$ cat src/rtl/bsg_one_hot_rotate_accum.sv
// One-hot position accumulator: each accepted increment rotates the pointer
// and loads a single-entry output register with the new position.
module bsg_one_hot_rotate_accum #(
    parameter int unsigned width_p          = 4,
    parameter int unsigned wrap_cnt_width_p = 8,
    localparam int unsigned bin_width_lp    = (width_p > 1) ? $clog2(width_p) : 1
) (
    input  logic                        clk_i,
    input  logic                        reset_i,
    input  logic                        clear_i,
    input  logic                        v_i,
    input  logic [width_p-1:0]          inc_i,
    output logic                        ready_o,
    output logic                        v_o,
    output logic [width_p-1:0]          pos_o,
    output logic [bin_width_lp-1:0]     pos_bin_o,
    output logic                        wrap_o,
    input  logic                        yumi_i,
    output logic [wrap_cnt_width_p-1:0] wrap_cnt_o
);

    logic [width_p-1:0]          pos_r;
    logic [width_p-1:0]          pos_n;
    logic [bin_width_lp-1:0]     pos_bin_r;
    logic [bin_width_lp-1:0]     pos_bin_n;
    logic                        v_r;
    logic                        wrap_r;
    logic                        wrap_n;
    logic [width_p-1:0]          wrap_terms;
    logic [wrap_cnt_width_p-1:0] wrap_cnt_r;
    logic                        accept;

    assign ready_o = ~reset_i & ~clear_i & (~v_r | yumi_i);
    assign accept  = v_i & ready_o;

    // One-hot add as a rotation: new bit j is set when pos bit (j-k) meets inc bit k.
    for (genvar j = 0; j < width_p; j++) begin : g_rot
        logic [width_p-1:0] terms;
        for (genvar k = 0; k < width_p; k++) begin : g_term
            localparam int unsigned src_lp = (j + width_p - k) % width_p;
            assign terms[k] = pos_r[src_lp] & inc_i[k];
        end
        assign pos_n[j] = |terms;
    end

    // Position p wraps for any increment k with p + k >= width_p.
    assign wrap_terms[0] = 1'b0;
    for (genvar p = 1; p < width_p; p++) begin : g_wrap
        assign wrap_terms[p] = pos_r[p] & (|inc_i[width_p-1:width_p-p]);
    end
    assign wrap_n = |wrap_terms;

    for (genvar b = 0; b < bin_width_lp; b++) begin : g_bin
        logic [width_p-1:0] hits;
        for (genvar j = 0; j < width_p; j++) begin : g_hit
            if (((j >> b) & 1) == 1) begin : g_on
                assign hits[j] = pos_n[j];
            end else begin : g_off
                assign hits[j] = 1'b0;
            end
        end
        assign pos_bin_n[b] = |hits;
    end

    always_ff @(posedge clk_i) begin
        if (reset_i | clear_i) begin
            pos_r      <= {{(width_p-1){1'b0}}, 1'b1};
            pos_bin_r  <= '0;
            v_r        <= 1'b0;
            wrap_r     <= 1'b0;
            wrap_cnt_r <= '0;
        end else if (accept) begin
            pos_r     <= pos_n;
            pos_bin_r <= pos_bin_n;
            wrap_r    <= wrap_n;
            v_r       <= 1'b1;
            if (wrap_n && (wrap_cnt_r != '1)) begin
                wrap_cnt_r <= wrap_cnt_r + {{(wrap_cnt_width_p-1){1'b0}}, 1'b1};
            end
        end else if (yumi_i) begin
            v_r <= 1'b0;
        end
    end

    assign v_o        = v_r;
    assign pos_o      = pos_r;
    assign pos_bin_o  = pos_bin_r;
    assign wrap_o     = wrap_r;
    assign wrap_cnt_o = wrap_cnt_r;

`ifndef SYNTHESIS
    always_ff @(posedge clk_i) begin
        if (!reset_i) begin
            assert (!(v_i && !$onehot(inc_i)))
                else $error("inc_i is not one-hot while v_i is set");
            assert (!(yumi_i && !v_r))
                else $error("yumi_i asserted while v_o is low");
        end
    end
`endif

endmodule
$ cat config.mk
export PLATFORM = asap7
export DESIGN_NAME = bsg_one_hot_rotate_accum
export DESIGN_NICKNAME = d
export VERILOG_FILES = /design/src/rtl/bsg_one_hot_rotate_accum.sv
export SDC_FILE = /design/constraint.sdc
export NUM_CORES = 1
export LEC_CHECK = 0
export BUFFER_PORTS_ARGS = -buffer_cell BUFx3_ASAP7_75t_R
export CORE_MARGIN = 1
export CORE_UTILIZATION = 40
export CORNER = WC
export CTS_BUF_LIST = BUFx4_ASAP7_75t_R BUFx8_ASAP7_75t_R BUFx16f_ASAP7_75t_R
export DETAILED_ROUTE_END_ITERATION = 10
export PLACE_DENSITY = 0.66
export SLEW_MARGIN = 40
export SYNTH_ARGS = -nofsm -noshare
export SYNTH_HDL_FRONTEND = slang
export SYNTH_SLANG_ARGS = --single-unit
$ cat constraint.sdc
# times in ps, capacitances in fF
create_clock -name clk_i -period 537 [get_ports clk_i]
set_clock_uncertainty 10 [all_clocks]
set_input_delay 53.7 -clock clk_i [delete_from_list [all_inputs] [get_ports clk_i]]
set_output_delay 53.7 -clock clk_i [all_outputs]
set_load 10 [all_outputs]
$ cat asap7_excerpts/config.mk
# Some lines of asap7/config.mk
# A value set with ?= is a default, which the design's own settings replace.
export DONT_USE_CELLS          = *x1p*_ASAP7* *xp*_ASAP7*
export DONT_USE_CELLS          += SDF* ICG*
export PLACE_DENSITY ?= 0.60
export MIN_ROUTING_LAYER       ?= M2
export MIN_CLK_ROUTING_LAYER   ?= M4
export MAX_ROUTING_LAYER       ?= M7
$ cat asap7_excerpts/tech.lef
# Some lines of asap7/lef/asap7_tech_1x_201209.lef
LAYER M2
  TYPE ROUTING ;
  DIRECTION HORIZONTAL ;
  WIDTH 0.018 ;
  PITCH 0.045 0.036 ;
END M2
LAYER M3
  TYPE ROUTING ;
  DIRECTION VERTICAL ;
  PITCH 0.036 ;
  WIDTH 0.018 ;
END M3
LAYER M4
  TYPE ROUTING ;
  DIRECTION HORIZONTAL ;
  PITCH 0.048 ;
  WIDTH 0.024 ;
END M4
LAYER M5
  TYPE ROUTING ;
  DIRECTION VERTICAL ;
  PITCH 0.048 ;
  WIDTH 0.024 ;
END M5
LAYER M6
  TYPE ROUTING ;
  DIRECTION HORIZONTAL ;
  PITCH 0.064 ;
  WIDTH 0.032 ;
END M6
LAYER M7
  TYPE ROUTING ;
  DIRECTION VERTICAL ;
  PITCH 0.064 ;
  WIDTH 0.032 ;
  TYPE ROUTING ;
  DIRECTION VERTICAL ;
END M7
# Some lines of asap7/lef/asap7sc7p5t_28_R_1x_220121a.lef
SITE asap7sc7p5t
  CLASS CORE ;
  SIZE 0.054 BY 0.270 ;
END asap7sc7p5t
$ cat asap7_excerpts/setRC.tcl
# Some lines of asap7/setRC.tcl
# Resistance in kohm and capacitance in fF, per um of wire. Final timing uses extracted values instead.
set_layer_rc -layer M2 -resistance 4.62311E-02 -capacitance 1.84542E-01
set_layer_rc -layer M3 -resistance 3.63251E-02 -capacitance 1.53955E-01
set_layer_rc -layer M4 -resistance 2.03083E-02 -capacitance 1.89434E-01
set_layer_rc -layer M5 -resistance 1.93005E-02 -capacitance 1.71593E-01
set_layer_rc -layer M6 -resistance 1.18619E-02 -capacitance 1.76146E-01
set_layer_rc -layer M7 -resistance 1.25311E-02 -capacitance 1.47030E-01
set_wire_rc -signal -resistance 3.23151E-02 -capacitance 1.73323E-01
set_wire_rc -clock -resistance 5.13971E-02 -capacitance 1.44549E-01
$ cat asap7_excerpts/cells.lib
/* An excerpt, not the whole library; the values are those that the flow read. Cells: for some kinds
   of gate, the type with the most total area after synthesis (run 1). It also covers part of the
   worst setup path after synthesis (run 1). Delay tables are given for some arcs of that path, cut
   to the rows and columns near its slews and loads. Of an arc's conditions, only those that set its
   delay on the path are kept. The other tables are samples, cut to their first index points. Units
   and nominal conditions, the same in each file, are given once. Other cells, attributes and tables
   are omitted. */
/* asap7/lib/NLDM/asap7sc7p5t_AO_RVT_SS_nldm_211120.lib.gz */
library (asap7sc7p5t_AO_RVT_SS_nldm_211120) {
  delay_model : table_lookup;
  capacitive_load_unit (1,ff);
  leakage_power_unit : "1pW";
  time_unit : "1ps";
  voltage_unit : "1V";
  nom_temperature : 100;
  nom_voltage : 0.63;
  operating_conditions (PVT_0P63V_100C) {
    process : 1;
    temperature : 100;
    voltage : 0.63;
  }
  lu_table_template (delay_template_7x7_x1) {
    variable_1 : input_net_transition;
    variable_2 : total_output_net_capacitance;
  }
  power_lut_template (power_template_7x7_x1) {
    variable_1 : input_transition_time;
    variable_2 : total_output_net_capacitance;
  }
  cell (AO21x1_ASAP7_75t_R) {
    area : 0.08748;
    leakage_power () {
      value : 1595.57;
    }
    pin (Y) {
      direction : output;
      function : "(A1 * A2) + (B)";
      max_capacitance : 46.08;
      internal_power () {
        related_pin : "B";
        when : "(!A1 * !A2)";
        rise_power (power_template_7x7_x1) {
          index_1 ("5, 10, 20");
          index_2 ("0.72, 1.44, 2.88");
          values ( \
            "0.0825674, 0.085276, 0.087346", \
            "0.0801757, 0.0829891, 0.0852547", \
            "0.0757783, 0.0782676, 0.0810863" \
          );
        }
      }
    }
    pin (A1) {
      direction : input;
      capacitance : 0.514506;
      rise_capacitance : 0.514506;
      fall_capacitance : 0.50706;
    }
    pin (A2) {
      direction : input;
      capacitance : 0.528252;
      rise_capacitance : 0.528014;
      fall_capacitance : 0.528252;
    }
    pin (B) {
      direction : input;
      capacitance : 0.529141;
      rise_capacitance : 0.525341;
      fall_capacitance : 0.529141;
    }
  }
  cell (AO222x2_ASAP7_75t_R) {
    area : 0.17496;
    pin (Y) {
      direction : output;
      function : "(A1 * A2) + (B1 * B2) + (C1 * C2)";
      max_capacitance : 92.16;
      timing () {
        related_pin : "C2";
        timing_sense : positive_unate;
        timing_type : combinational;
        when : "(A1 * !A2 * B1 * !B2 * C1)";
        cell_fall (delay_template_7x7_x1) {
          index_1 ("20, 40, 80");
          index_2 ("1.44, 2.88");
          values ( \
            "65.5264, 72.4567", \
            "70.6888, 77.6127", \
            "82.4584, 89.3973" \
          );
        }
      }
    }
    pin (A1) {
      direction : input;
      capacitance : 0.505873;
      rise_capacitance : 0.501948;
      fall_capacitance : 0.505873;
    }
    pin (A2) {
      direction : input;
      capacitance : 0.476042;
      rise_capacitance : 0.476042;
      fall_capacitance : 0.475;
    }
    pin (B1) {
      direction : input;
      capacitance : 0.502801;
      rise_capacitance : 0.49837;
      fall_capacitance : 0.502801;
    }
    pin (B2) {
      direction : input;
      capacitance : 0.460242;
      rise_capacitance : 0.460242;
      fall_capacitance : 0.458465;
    }
    pin (C1) {
      direction : input;
      capacitance : 0.547447;
      rise_capacitance : 0.547447;
      fall_capacitance : 0.546457;
    }
    pin (C2) {
      direction : input;
      capacitance : 0.504078;
      rise_capacitance : 0.504078;
      fall_capacitance : 0.498613;
    }
  }
}
/* asap7/lib/NLDM/asap7sc7p5t_INVBUF_RVT_SS_nldm_220122.lib.gz */
library (asap7sc7p5t_INVBUF_RVT_SS_nldm_211120) {
  lu_table_template (delay_template_7x7_x1) {
    variable_1 : input_net_transition;
    variable_2 : total_output_net_capacitance;
  }
  cell (BUFx6f_ASAP7_75t_R) {
    area : 0.1458;
    pin (Y) {
      direction : output;
      function : "A";
      max_capacitance : 184.32;
      timing () {
        related_pin : "A";
        timing_sense : positive_unate;
        timing_type : combinational;
        cell_fall (delay_template_7x7_x1) {
          index_1 ("10, 20, 40, 80");
          index_2 ("2.88, 5.76");
          values ( \
            "25.3251, 28.6431", \
            "28.8082, 32.1925", \
            "35.6888, 39.0962", \
            "45.8207, 49.4843" \
          );
        }
      }
    }
    pin (A) {
      direction : input;
      capacitance : 1.11924;
      rise_capacitance : 1.11924;
      fall_capacitance : 1.11802;
    }
  }
  cell (INVx1_ASAP7_75t_R) {
    area : 0.04374;
    leakage_power () {
      value : 707.158;
    }
    pin (Y) {
      direction : output;
      function : "!A";
      max_capacitance : 46.08;
    }
    pin (A) {
      direction : input;
      capacitance : 0.578766;
      rise_capacitance : 0.578766;
      fall_capacitance : 0.578112;
    }
  }
  cell (INVx2_ASAP7_75t_R) {
    area : 0.05832;
    pin (Y) {
      direction : output;
      function : "!A";
      max_capacitance : 92.16;
      timing () {
        related_pin : "A";
        timing_sense : negative_unate;
        timing_type : combinational;
        cell_fall (delay_template_7x7_x1) {
          index_1 ("20, 40, 80, 160");
          index_2 ("5.76, 11.52, 23.04, 46.08");
          values ( \
            "23.8112, 37.7325, 65.6073, 121.241", \
            "31.5101, 45.5291, 73.4547, 129.268", \
            "43.3065, 60.842, 88.9141, 143.928", \
            "59.2652, 84.1483, 119.386, 175.811" \
          );
        }
      }
    }
    pin (A) {
      direction : input;
      capacitance : 1.10936;
      rise_capacitance : 1.10936;
      fall_capacitance : 1.10765;
    }
  }
}
/* asap7/lib/NLDM/asap7sc7p5t_OA_RVT_SS_nldm_211120.lib.gz */
library (asap7sc7p5t_OA_RVT_SS_nldm_211120) {
  lu_table_template (delay_template_7x7_x1) {
    variable_1 : input_net_transition;
    variable_2 : total_output_net_capacitance;
  }
  cell (OA211x2_ASAP7_75t_R) {
    area : 0.11664;
    pin (Y) {
      direction : output;
      function : "(A1 * B * C) + (A2 * B * C)";
      max_capacitance : 92.16;
      timing () {
        related_pin : "B";
        timing_sense : positive_unate;
        timing_type : combinational;
        when : "(A1 * A2 * C)";
        cell_fall (delay_template_7x7_x1) {
          index_1 ("5, 10, 20");
          index_2 ("1.44, 2.88");
          values ( \
            "52.6754, 58.8834", \
            "54.3689, 60.5942", \
            "57.5715, 63.7942" \
          );
        }
      }
    }
    pin (A1) {
      direction : input;
      capacitance : 0.452518;
      rise_capacitance : 0.450054;
      fall_capacitance : 0.452518;
    }
    pin (A2) {
      direction : input;
      capacitance : 0.481403;
      rise_capacitance : 0.481403;
      fall_capacitance : 0.480953;
    }
    pin (B) {
      direction : input;
      capacitance : 0.364942;
      rise_capacitance : 0.364942;
      fall_capacitance : 0.359935;
    }
    pin (C) {
      direction : input;
      capacitance : 0.375156;
      rise_capacitance : 0.375156;
      fall_capacitance : 0.368269;
    }
  }
}
/* asap7/lib/NLDM/asap7sc7p5t_SEQ_RVT_SS_nldm_220123.lib */
library (asap7sc7p5t_SEQ_RVT_SS_nldm_220123) {
  lu_table_template (delay_template_7x7) {
    variable_1 : input_net_transition;
    variable_2 : total_output_net_capacitance;
  }
  power_lut_template (passive_power_template_7x1) {
    variable_1 : input_transition_time;
  }
  cell (DFFHQNx1_ASAP7_75t_R) {
    area : 0.2916;
    leakage_power () {
      value : 3148.24;
    }
    pin (QN) {
      direction : output;
      function : "IQN";
      max_capacitance : 46.08;
      timing () {
        related_pin : "CLK";
        timing_sense : non_unate;
        timing_type : rising_edge;
        cell_rise (delay_template_7x7) {
          index_1 ("5, 10, 20");
          index_2 ("0.72, 1.44, 2.88");
          values ( \
            "68.8935, 76.5347, 89.0468", \
            "70.7005, 78.3365, 90.8545", \
            "74.3807, 82.0118, 94.5251" \
          );
        }
      }
    }
    pin (CLK) {
      direction : input;
      capacitance : 0.446638;
      rise_capacitance : 0.446567;
      fall_capacitance : 0.446638;
      internal_power () {
        when : "(!D * !QN)";
        fall_power (passive_power_template_7x1) {
          index_1 ("5, 10");
          values ( \
            "0.451302, 0.449199" \
          );
        }
      }
    }
    pin (D) {
      direction : input;
      capacitance : 0.524726;
      rise_capacitance : 0.524726;
      fall_capacitance : 0.518657;
    }
    ff (IQN,IQNN) {
      clocked_on : "CLK";
      next_state : "!D";
    }
  }
}
### Word-level counts from Yosys, hierarchy flattened

Index checks and enable logic that the tools add are counted.

* word-level logic and storage cells: 47
* bits in registers: 16
* bits of input ports: 9
* output and inout bits: 17

* bitwise gates (word level): 26
* equality and inequality tests: 1
* add/sub/neg operators: 1
* mux-type cells: 2
* reduce and logical (&&, ||, !) cells: 12

Operators by type and width (number)
* $and 1x1->1: 21
* $reduce_or 4->1: 4
* $reduce_or 8->1: 2
* $add 8x1->8 const B: 1
* $ne 8x8->1 const B: 1
* $reduce_or 3->1: 2
* $not 1->1: 3
* $mux 1: 2
* $or 1x1->1: 2
* $reduce_and 2->1: 1
* $reduce_bool 2->1: 1
* $reduce_or 2->1: 1
* $logic_and 1x1->1: 1

### Logic depth before layout (Yosys ltp)

Gate-level depths: netlist (run 1).

* word-level depth: 5
* depth in mapped cells: 8
* depth with buffers taken out: 5

### Worst setup path before layout (run 1)

No wires, ideal clock.

* kind: flip-flop to flip-flop
* from: register pos_r[2] (netlist: pos_o[2])
* to: register wrap_cnt_r[6] (netlist: wrap_cnt_o[6])
* clock period less this slack: 406.1 ps
* arrival: 388.2 ps
* slack: 130.9 ps
* stages on the path, launching flop included: 7
* library setup time: 7.9 ps
* required time: 519.1 ps
* buffers on the path: 1
* cells stage by stage: DFFHQNx1 INVx2 AO222x2 AO21x1 AO21x1 OA211x2 BUFx6f

* word-level cells in the longest chain between the ends: 4

RTL lines
* start: declaration: RTL line 22 `logic [width_p-1:0] pos_r;`
* start signal: assignment: RTL line 67 `pos_r <= {{(width_p-1){1'b0}}, 1'b1};`
* start signal: assignment: RTL line 73 `pos_r <= pos_n;`
* $and 1x1->1: RTL line 49 `assign wrap_terms[p] = pos_r[p] & (|inc_i[width_p-1:width_p-p]);`
* $reduce_or 3->1: RTL line 51 `assign wrap_n = |wrap_terms;`
* $logic_and 1x1->1: RTL line 77 `if (wrap_n && (wrap_cnt_r != '1)) begin`
* $reduce_and 2->1 (no source line)
* end signal: assignment: RTL line 78 `wrap_cnt_r <= wrap_cnt_r + {{(wrap_cnt_width_p-1){1'b0}}, 1'b1};`
* end: declaration: RTL line 30 `logic [wrap_cnt_width_p-1:0] wrap_cnt_r;`

Every way passes these cells.
A chain may end at the register's enable or synchronous reset.

### Final worst setup path (run 1)

* from: register wrap_cnt_r[0] (netlist: wrap_cnt_o[0])
* to: register wrap_cnt_r[4] (netlist: wrap_cnt_o[4])

* word-level cells in the longest chain between the ends: 3
* elaborated cells on any way between the ends: 4
* classes of those cells: add/sub: 1; eq/ne: 1; reduce/logical: 2

RTL lines
* branches (longest 3 deep; another with $add 8x1->8)

Several ways; the timed one is not identified.

### The excerpt's cells in the synthesized netlist (run 1)

Instances and area
* DFFHQNx1: number 16, area 4.666 um^2
* AO21x1: number 8, area 0.700 um^2
* INVx1: number 16, area 0.700 um^2
* BUFx6f: number 3, area 0.437 um^2
* OA211x2: number 2, area 0.233 um^2
* AO222x2: number 1, area 0.175 um^2
* INVx2: number 3, area 0.175 um^2
* other types (22): number 59, area 6.415 um^2
* total: number 108, area 13.501 um^2

### Slew, load and delay along the worst setup path after synthesis (run 1)

No wires, ideal clock.

* kind: flip-flop to flip-flop
* clock arrival at the launching flip-flop: 0.0 ps

Arc by arc
* DFFHQNx1: pins CLK -> QN, transitions rise -> rise, input transition 0.0 ps, fanout 2, load 1.87 fF, cell delay 78.4 ps
* INVx2: pins A -> Y, transitions rise -> fall, input transition 44.9 ps, fanout 6, load 13.30 fF, cell delay 51.7 ps
* AO222x2: pins C2 -> Y, transitions fall -> fall, input transition 70.9 ps, fanout 3, load 2.08 fF, cell delay 82.8 ps
* AO21x1: pins B -> Y, transitions fall -> fall, input transition 29.1 ps, fanout 7, load 3.92 fF, cell delay 54.8 ps
* AO21x1: pins A1 -> Y, transitions fall -> fall, input transition 45.6 ps, fanout 1, load 0.36 fF, cell delay 38.8 ps
* OA211x2: pins B -> Y, transitions fall -> fall, input transition 14.6 ps, fanout 1, load 1.12 fF, cell delay 54.4 ps
* BUFx6f: pins A -> Y, transitions fall -> fall, input transition 22.9 ps, fanout 1, load 0.52 fF, cell delay 27.0 ps

* arrival: 388.2 ps
* required time: 519.1 ps
* slack: 130.9 ps

==> results of run 1 <==
final cells by class:
type                            count  share of cell area, %
Multi-Input combinational cell     68                   44.2
Sequential cell                    16                   28.1
Timing Repair Buffer               25                   13.2
Tap cell                           42                   7.38
Inverter                           19                   5.27
Clock buffer                        3                   1.85
per-layer routing:
layer | track usage, % | vias up | share of wire [%]
M4 | 2.43 | 20 | 11
M6 | 0 | 0 | 0
M7 | 0 | - | 0
M3 | 9.64 | 73 | 44
M5 | 2.09 | 0 | 5.3
M1 | - | 426 | -
M2 | 11.9 | 534 | 39
cells in the final DEF, fill, tap and decap left out, drive strengths merged, types with 2 or more instances in the layout:
cell type and n:
AND2 6, OR2 3, AO21 8, AND3 5
OA211 2, AND5 2, AO22 2, BUF 28
AOI21 4, AOI22 4, AOI211 2, OA21 5
INV 19, DFFHQN 16, OR4 5, OR3 6
NOR2 6
power groups by stage:
stage / Sequential (mW) / Combinational, mW / Clock (mW)
6_report: 0.0285 / 0.00825 / 0.0159
5_1_grt: 0.0285 / 0.00863 / 0.0170
4_1_cts: 0.0285 / 0.00831 / 0.0162
3_5_place_dp: 0.0295 / 0.00830 / 0
3_3_place_gp: 0.0295 / 0.00826 / 0
2_1_floorplan: 0.0295 / 0.00606 / 0
registers in the layout, indices dropped and copies added, names as in the netlist:
register    flops
wrap_cnt_o      8
pos_o           4
pos_bin_o       2
v_o             1
wrap_o          1
final timing paths:
check | depth (start not counted) | from | end
min reg2reg | 1 | wrap_cnt_o[7] | wrap_cnt_o[7]
max reg2reg | 5 | wrap_cnt_o[0] | wrap_cnt_o[4]
max | 5 | wrap_cnt_o[0] | wrap_cnt_o[4]
min | 3 | clear_i | wrap_cnt_o[1]
kinds of logic (layout without fill, tap and decap cells):
| logic type | Yosys count | count (layout) | share of synthesized area, % |
|---|---|---|---|
| buffers and inverters | 24 | 47 | 11.1 |
| and+or+nand+nor | 37 | 37 | 26.2 |
| DFF | 16 | 16 | 34.6 |
| AOI/OAI and AO/OA | 31 | 31 | 28.1 |
worst reg2reg max path, stage by stage (launching register included):
cell and delay (ps):
DFFHQNx1 108, OR3x1 70, OR4x1 73, NAND2x1 44
OR5x1 49, AND3x1 36
per-stage QoR:
step / setup WS [ps] / power (mW)
after floorplan: 131 / 0.0355
after global placement: 142 / 0.0377
after detailed placement: 129 / 0.0378
after CTS: 134 / 0.0530
after global routing: 118 / 0.0541
final: 130 / 0.0527
==> reports/metrics.yaml, run 1 <==
grt_max_degree: 13
whs_ps: 6.76
tightest_slew_ps: 118
wl_per_cell_um: 1.42
fin_area_sq_um: 16.6
holdCritPathClass: "input pin to flip-flop"
synthCells: 108
cts_tree: "built"
multi_input_area_sq_um: 7.33
status: "completed"
first_iter_violations: 26
cts.sinks: 16
crit_type: "flip-flop to flip-flop"
ys_warn_count: 1
period_needed_ps: 407
wl_m3_um: 108
cp_slowest_stage_delay_ps: 108
critPathArrivalTime_ps: 452
synth.cell_area_sq_um: 13.5
coreArea_sq_um: 32.8
die_w_um: 7.81
p_seq_share_pct: 54.0
gp_congestion: 0.466
final.setup.tns_ps: 0
grt_pass1_wl_um: 408
grt_overflow: 0
rsz0062_at_grt: "false"
dieArea_sq_um: 61.0
rrSetupSlack_ps: 130
pwr-share-clk_pct: 30.3
yosysTopAreaCell: "DFFHQNx1"
drive_gt1_share_pct: 38.2
clk_latency_ps: 70
layout.area.seq_sq_um: 4.67
vdd_drop_max_mv: 1.86
drc: 0
fillerInstances: 180
cts_max_path_buffers: 2
clk_pin_slew_ps: 29
fmax_mhz: 2460
port_buffers: 25
p_int_uw: 39.1
synth_flop_cell: "DFFHQNx1"
synth_seq_cells: 16
synthTopCellsByArea: "DFFHQNx1 35%, AO21x1 5.2%, INVx1 5.2%"
io_pins: 26
diodes: 0
yosysSeqAreaShare_pct: 34.6
p_switching_uw: 13.3
setup_viol: 0
critPathMaxFanout: 6
numCtsBuffers: 3
critPathLaunchType: "flip-flop"
crit_path_end_kind: "flip-flop"
relSlewSlack_pct: 63.0
fin_nets: 142
vias_per_cell: 6.09
placedCellCount: 170
drv_slew: 0
hold_viol_final: 0
vias: 1053
crit_required_ps: 581
postSynthAreaPerCell_sq_um: 0.125
p_leak_nw: 229
m2_length_um: 96
power_density_nw_per_um2: 3170
cts.htree.levels: 1
synth_top_area_share_pct: 34.6
ant_nets: 0
ctsResizeCount: 0
grt_pass1_vias: 986
grt_usage_pct: 5.28
start_util_pct: 41.2
firstDrtPassIters: 2
syn2layout_area_growth_pct: 22.9
cts-root-buf: "BUFx4"
critPathSlowestCell: "DFFHQNx1"
comb_power_share_pct: 15.7
post-cts-setup-buffers: 0
fin_util_pct: 50.6
wl_m4_um: 26
die_y_um: 7.81
cp_top_family: "simple AND/OR/NAND/NOR gates"
worst-path-buf-inv: 0
p_sw_share_pct: 25.4
finalCritPeriodShare_pct: 75.8
wirelength_um: 245
syn_nets: 117
final_cells: 173
cp_cell_sequence: "OR3x1 -> OR4x1 -> NAND2x1 -> OR5x1 -> AND3x1"
place_area_sq_um: 16.3
async_flop_share_pct: 0
hpwl_um: 200
hold_buffers: 0
synth_commonest_cells: "16 x DFFHQNx1, 16 x INVx1, 8 x AO21x1"
rows: 21
ys_types: 29
drv_cap: 0
No activity file was read; power rests on OpenSTA's default activity.
==> run 2: changes to the inputs <==
PLACE_DENSITY = 0.68   (was 0.66)
clock period = 350 ps   (was 537 ps; I/O delays follow)
==> run 2 against run 1 <==
Compared with the run above: the run now ends with setup timing unresolved; total power rose by 73%; clock power grew 110%; combinational power rose by 73%; via count is 6.2% higher; sequential share of layout area shrank 3.0 points; clock-buffer cell count increased by 1; design area is 12% higher.
==> reports/metrics.yaml, run 2 (synthesis gave the netlist of run 1 again) <==
tightest_slew_ps: 77.9  # -40.5 ps
holdCritPathClass: "input pin to flip-flop"
hold_viol_final: 0  # unchanged
crit_start: "wrap_cnt_o[2]"
vias_per_cell: 5.70  # -6.3%
p_switching_uw: 22.3  # +67%
grt_pass1_vias: 1154  # +17%
p_sw_share_pct: 24.5  # -0.90 points
vdd_drop_max_mv: 3.69  # +99%
dieArea_sq_um: 61.0  # unchanged
setup_viol: 5  # +5
syn2layout_area_growth_pct: 37.8
die_w_um: 7.81  # unchanged
firstDrtPassIters: 3  # +1
final_common_cell: "BUFx3"
place_area_sq_um: 17.8  # +9.0%
p_total_uw: 91.1  # +73%
p_int_uw: 68.5  # +75%
pwr-share-clk_pct: 36.4  # +6.1 points
regToRegStartpoint: "wrap_cnt_o[2]"
die_y_um: 7.81  # unchanged
critPathLaunchType: "flip-flop"
placedCellCount: 188  # +11%
clk_latency_ps: 72  # +2 ps
cts-root-buf: "BUFx4"
violations: "setup timing"
grt_max_degree: 12  # -1
largest_reg_flops: 8  # unchanged
first_iter_violations: 24  # -7.7%
mostFrequentLayoutCells: "28 x BUFx3, 19 x BUFx2, 16 x DFFHQNx1, 15 x INVx1, 7 x AO21x1"
cts.sinks: 16  # unchanged
cts.htree.levels: 1  # unchanged
diodes: 0  # unchanged
gp_congestion: 0.468  # +0.43%
cp_cell_sequence: "OR3x1 -> OR4x1 -> BUFx3 -> AND5x1 -> AO21x1 -> AND3x1"
hpwl_um: 223  # +12%
vias: 1118  # +6.2%
p_leak_nw: 274  # +20%
crit_path_end_kind: "flip-flop"
coreArea_sq_um: 32.8  # unchanged
critPathArrivalTime_ps: 416  # -36 ps
p_seq_share_pct: 47.9  # -6.1 points
drv_slew: 0  # unchanged
fin_nets: 164  # +15%
wl_m4_um: 19  # -27%
numCtsBuffers: 3  # unchanged
wl_m3_um: 132  # +22%
wirelength_um: 274  # +12%
grt_overflow: 0  # unchanged
rsz0062_at_grt: "true"
grt_usage_pct: 5.90  # +0.62 points
rrSetupSlack_ps: -4  # -134 ps
cts_tree: "built"
critPathMaxFanout: 2  # -4
finalCritPeriodShare_pct: 101  # +25 points
port_buffers: 25  # unchanged
power_density_nw_per_um2: 4900  # +54%
final_cells: 196  # +13%
grt_pass1_wl_um: 457  # +12%
fmax_mhz: 2830  # +15%
wl_per_cell_um: 1.40  # -1.3%
io_pins: 26  # unchanged
crit_type: "flip-flop to flip-flop"
cp_slowest_stage_delay_ps: 88  # -20 ps
layout_setup_ws_ps: -3.83  # -134 ps
start_util_pct: 41.2  # unchanged
drive_gt1_share_pct: 50.0  # +12 points
drc: 0  # unchanged
cp_top_family: "simple AND/OR/NAND/NOR gates"
crit_required_ps: 412  # -169 ps
period_needed_ps: 354  # -53.3 ps
rows: 21  # unchanged
ant_nets: 0  # unchanged
top_layer_used: "M5"
status: "complete, but fails checks"
critPathSlowestCell: "DFFHQNx1"
min-delay-start: "clear_i"
worst-path-buf-inv: 1  # +1
relSlewSlack_pct: 75.7  # +13 points
cts_max_path_buffers: 2  # unchanged
drv_cap: 0  # unchanged
fin_area_sq_um: 18.6  # +12%
clk_pin_slew_ps: 30  # about the same
comb_power_share_pct: 15.7  # about the same
m2_length_um: 107  # +11%
-- run 2: cell types whose count changed in the layout (fill, tap and decap cells not counted) --
cell	before	now
AND2x4	0	1
INVx3	0	2
AO21x1	8	7
AND3x2	0	1
AO21x2	0	1
BUFx8	0	1
NOR2x1	6	5
AND2x2	6	5
BUFx2	0	19
NOR2x2	0	1
BUFx3	25	28
INVx2	3	2
AND3x1	5	4
INVx1	16	15
-- run 2: worst min-delay path: stages --
cell and delay [ps]:
BUFx3 20, OR2x2 35, NOR3x1 18
-- run 2: routing by layer --
metal,GRT usage [%],up-vias
M7,0,-
M2,13.2,579
M1,-,471
M6,0,0
M4,2.22,21
M3,11.5,47
M5,2.09,0
-- run 2: path summary, 6_finish.rpt --
kind / cells past startpoint / end
max: 6 / wrap_cnt_o[3]
max reg2reg: 6 / wrap_cnt_o[3]
min: 3 / wrap_cnt_o[0]
min reg2reg: 1 / pos_o[2]
-- run 2: metrics by stage --
| step | TNS (ps) | util [%] | setup slack (ps) | hold WS [ps] |
|---|---|---|---|---|
| after floorplan | -156 | - | -39.8 | 42.0 |
| after global placement | -14.6 | 54.2 | -5.91 | 69.1 |
| after detailed placement | -30.4 | 54.2 | -9.61 | 69.6 |
| after CTS | -24.1 | 56.6 | -5.51 | 4.76 |
| after global routing | -78.7 | 56.8 | -17.3 | 5.67 |
| final | -13.7 | 56.8 | -3.83 | 5.56 |
-- run 2: power groups by stage --
stage	clock, mW	sequential, mW	combinational [mW]
6_report	0.0331	0.0436	0.0143
5_1_grt	0.0347	0.0436	0.0149
4_1_cts	0.0333	0.0436	0.0142
3_5_place_dp	0	0.0453	0.0139
3_3_place_gp	0	0.0452	0.0138
2_1_floorplan	0	0.0452	0.00942
-- run 2: cell type report --
| cell class | count | area, sq um |
|---|---|---|
| Inverter | 19 | 0.919 |
| Sequential cell | 16 | 4.67 |
| Tap cell | 42 | 1.22 |
| Multi-Input combinational cell | 68 | 7.48 |
| Fill cell | 187 | 14.2 |
| Timing Repair Buffer | 47 | 3.83 |
| Clock buffer | 4 | 0.481 |
-- run 2: what timing repair did --
action | 4_1_cts | 5_1_grt
hold buffers | 3 | 0
pin swaps | 3 | 5
setup endpoints to repair | 6 | 7
endpoints found under the hold margin | 2 | 0
setup buffers | 1 | 0
gates resized for setup | 0 | 2
==> run 3: changes to the inputs <==
HOLD_SLACK_MARGIN = 15.0   (was default)
==> run 3 against run 2 <==
Compared with the run above: the run still ends with setup timing unresolved; die area stayed put; critical path depth decreased by 1; core utilization rose by 0.67 points; worst setup slack worse by 1.6 ps; final cell count rose by 1.5%; total power is 0.59% higher; maximum frequency shrank 0.46%; via count increased by 1.2%; largest cell class unchanged.
==> reports/metrics.yaml, run 3 (synthesis gave the netlist of run 1 again) <==
grt_overflow: 0  # unchanged
drv_slew: 0  # unchanged
drc: 0  # unchanged
final_cells: 199  # +1.5%
clk_latency_ps: 72  # about the same
fin_util_pct: 57.5  # +0.67 points
syn2layout_area_growth_pct: 39.4
relSlewSlack_pct: 75.1  # -0.51 points
min-delay-start: "clear_i"
hpwl_um: 223  # unchanged
critPathArrivalTime_ps: 401  # -15 ps
grt_usage_pct: 5.97  # +0.073 points
period_needed_ps: 355  # +1.65 ps
regToRegStartpoint: "wrap_cnt_o[2]"
gp_congestion: 0.468  # unchanged
ant_nets: 0  # unchanged
holdCritPathClass: "input pin to flip-flop"
critPathLaunchType: "flip-flop"
tightest_slew_ps: 79.5  # +1.65 ps
finalCritPeriodShare_pct: 102  # +0.47 points
drv_cap: 0  # unchanged
io_pins: 26  # unchanged
fin_nets: 167  # +1.8%
crit_start: "wrap_cnt_o[2]"
cts-root-buf: "BUFx4"
p_seq_share_pct: 47.6  # -0.3 points
status: "complete, but fails checks"
largest_reg_flops: 8  # unchanged
vias_per_cell: 5.68  # -0.36%
coreArea_sq_um: 32.8  # unchanged
p_int_uw: 68.8  # +0.44%
pwr-share-clk_pct: 36.3  # about the same
critPathMaxFanout: 5  # +3
wl_per_cell_um: 1.40  # about the same
dieArea_sq_um: 61.0  # unchanged
rows: 21  # unchanged
place_area_sq_um: 17.8  # unchanged
cts_max_path_buffers: 2  # unchanged
whs_ps: 27.4  # +21.8 ps
fin_area_sq_um: 18.8  # +1.2%
violations: "setup timing"
firstDrtPassIters: 2  # -1
p_total_uw: 91.6  # +0.59%
final.setup.tns_ps: -20.1  # -6.44 ps
cts_tree: "built"
setup_viol: 5  # unchanged
wl_m3_um: 135  # +2.3%
wirelength_um: 278  # +1.5%
first_iter_violations: 26  # +8.3%
die_w_um: 7.81  # unchanged
rsz0062_at_grt: "true"
diodes: 0  # unchanged
grt_pass1_vias: 1173  # +1.6%
place_ws_ps: -9.61  # unchanged
cts.htree.levels: 1  # unchanged
cts.sinks: 16  # unchanged
grt_max_degree: 12  # unchanged
start_util_pct: 41.2  # unchanged
fmax_mhz: 2810  # -0.46%
mostFrequentLayoutCells: "28 x BUFx3, 22 x BUFx2, 16 x DFFHQNx1, 15 x INVx1, 7 x AO21x1"
p_switching_uw: 22.5  # +1.0%
numCtsBuffers: 3  # unchanged
port_buffers: 25  # unchanged
die_y_um: 7.81  # unchanged
grt_pass1_wl_um: 463  # +1.3%
p_leak_nw: 278  # +1.3%
drive_gt1_share_pct: 51.0  # +0.96 points
m2_length_um: 112  # +4.7%
power_density_nw_per_um2: 4870  # -0.58%
vias: 1131  # +1.2%
vdd_drop_max_mv: 3.70  # +0.23%
clk_pin_slew_ps: 30  # about the same
p_sw_share_pct: 24.6  # +0.11 points
crit_type: "flip-flop to flip-flop"
hold_viol_final: 0  # unchanged
layout_setup_ws_ps: -5.48  # -1.65 ps
placedCellCount: 188  # unchanged
crit_path_end_kind: "flip-flop"
comb_power_share_pct: 16.1  # +0.4 points
crit_required_ps: 395  # -17 ps
final_common_cell: "BUFx3"
wl_m4_um: 17  # -11%
==> run 3: changes by cell type in the layout (fill, tap and decap cells not counted), sizes merged <==
cell,before,now
BUF,51,54
==> run 3: final cells by class <==
type,count,area [sq um]
well taps,42,1.22
repair buffers,50,4.05
fillers,188,13.9
flip-flops and latches,16,4.67
inverters,19,0.919
clock buffers,4,0.481
multi-input cells,68,7.48
==> run 3: path summary, 6_finish.rpt <==
path	slack, ps	depth (start not counted)	endpoint
hold / removal	27	4	wrap_cnt_o[0]
setup reg to reg	-5	5	wrap_cnt_o[4]
setup / recovery	-5	5	wrap_cnt_o[4]
hold reg to reg	85	1	pos_o[2]
==> run 3: critical path: stages (launching register included) <==
cell	delay [ps]
DFFHQNx1	88
OR3x1	53
OR4x1	67
NAND2x1	42
OR5x1	41
AND3x1	37
==> run 3: power by group through the flow <==
stage | Combinational [mW] | Sequential (mW) | Clock, mW
after CTS | 0.0146 | 0.0436 | 0.0333
after global routing | 0.0154 | 0.0436 | 0.0347
final | 0.0148 | 0.0436 | 0.0332
after detailed placement | 0.0139 | 0.0453 | 0
after floorplan | 0.00942 | 0.0452 | 0
after global placement | 0.0138 | 0.0452 | 0
==> run 3: metal layers <==
| metal | vias to the layer above | part of all wire [%] | track usage (%) |
|---|---|---|---|
| M7 | - | 0 | 0 |
| M6 | 0 | 0 | 0 |
| M5 | 0 | 4.7 | 2.09 |
| M4 | 19 | 6.1 | 2.08 |
| M3 | 47 | 49 | 11.7 |
| M2 | 588 | 40 | 13.4 |
| M1 | 477 | - | - |
==> run 3: timing repair <==
action	CTS	global route
hold endpoints to repair	3	0
pin swaps	3	5
resized for setup	0	2
endpoints found under the setup margin	6	7
hold buffers	6	0
setup buffers	1	0
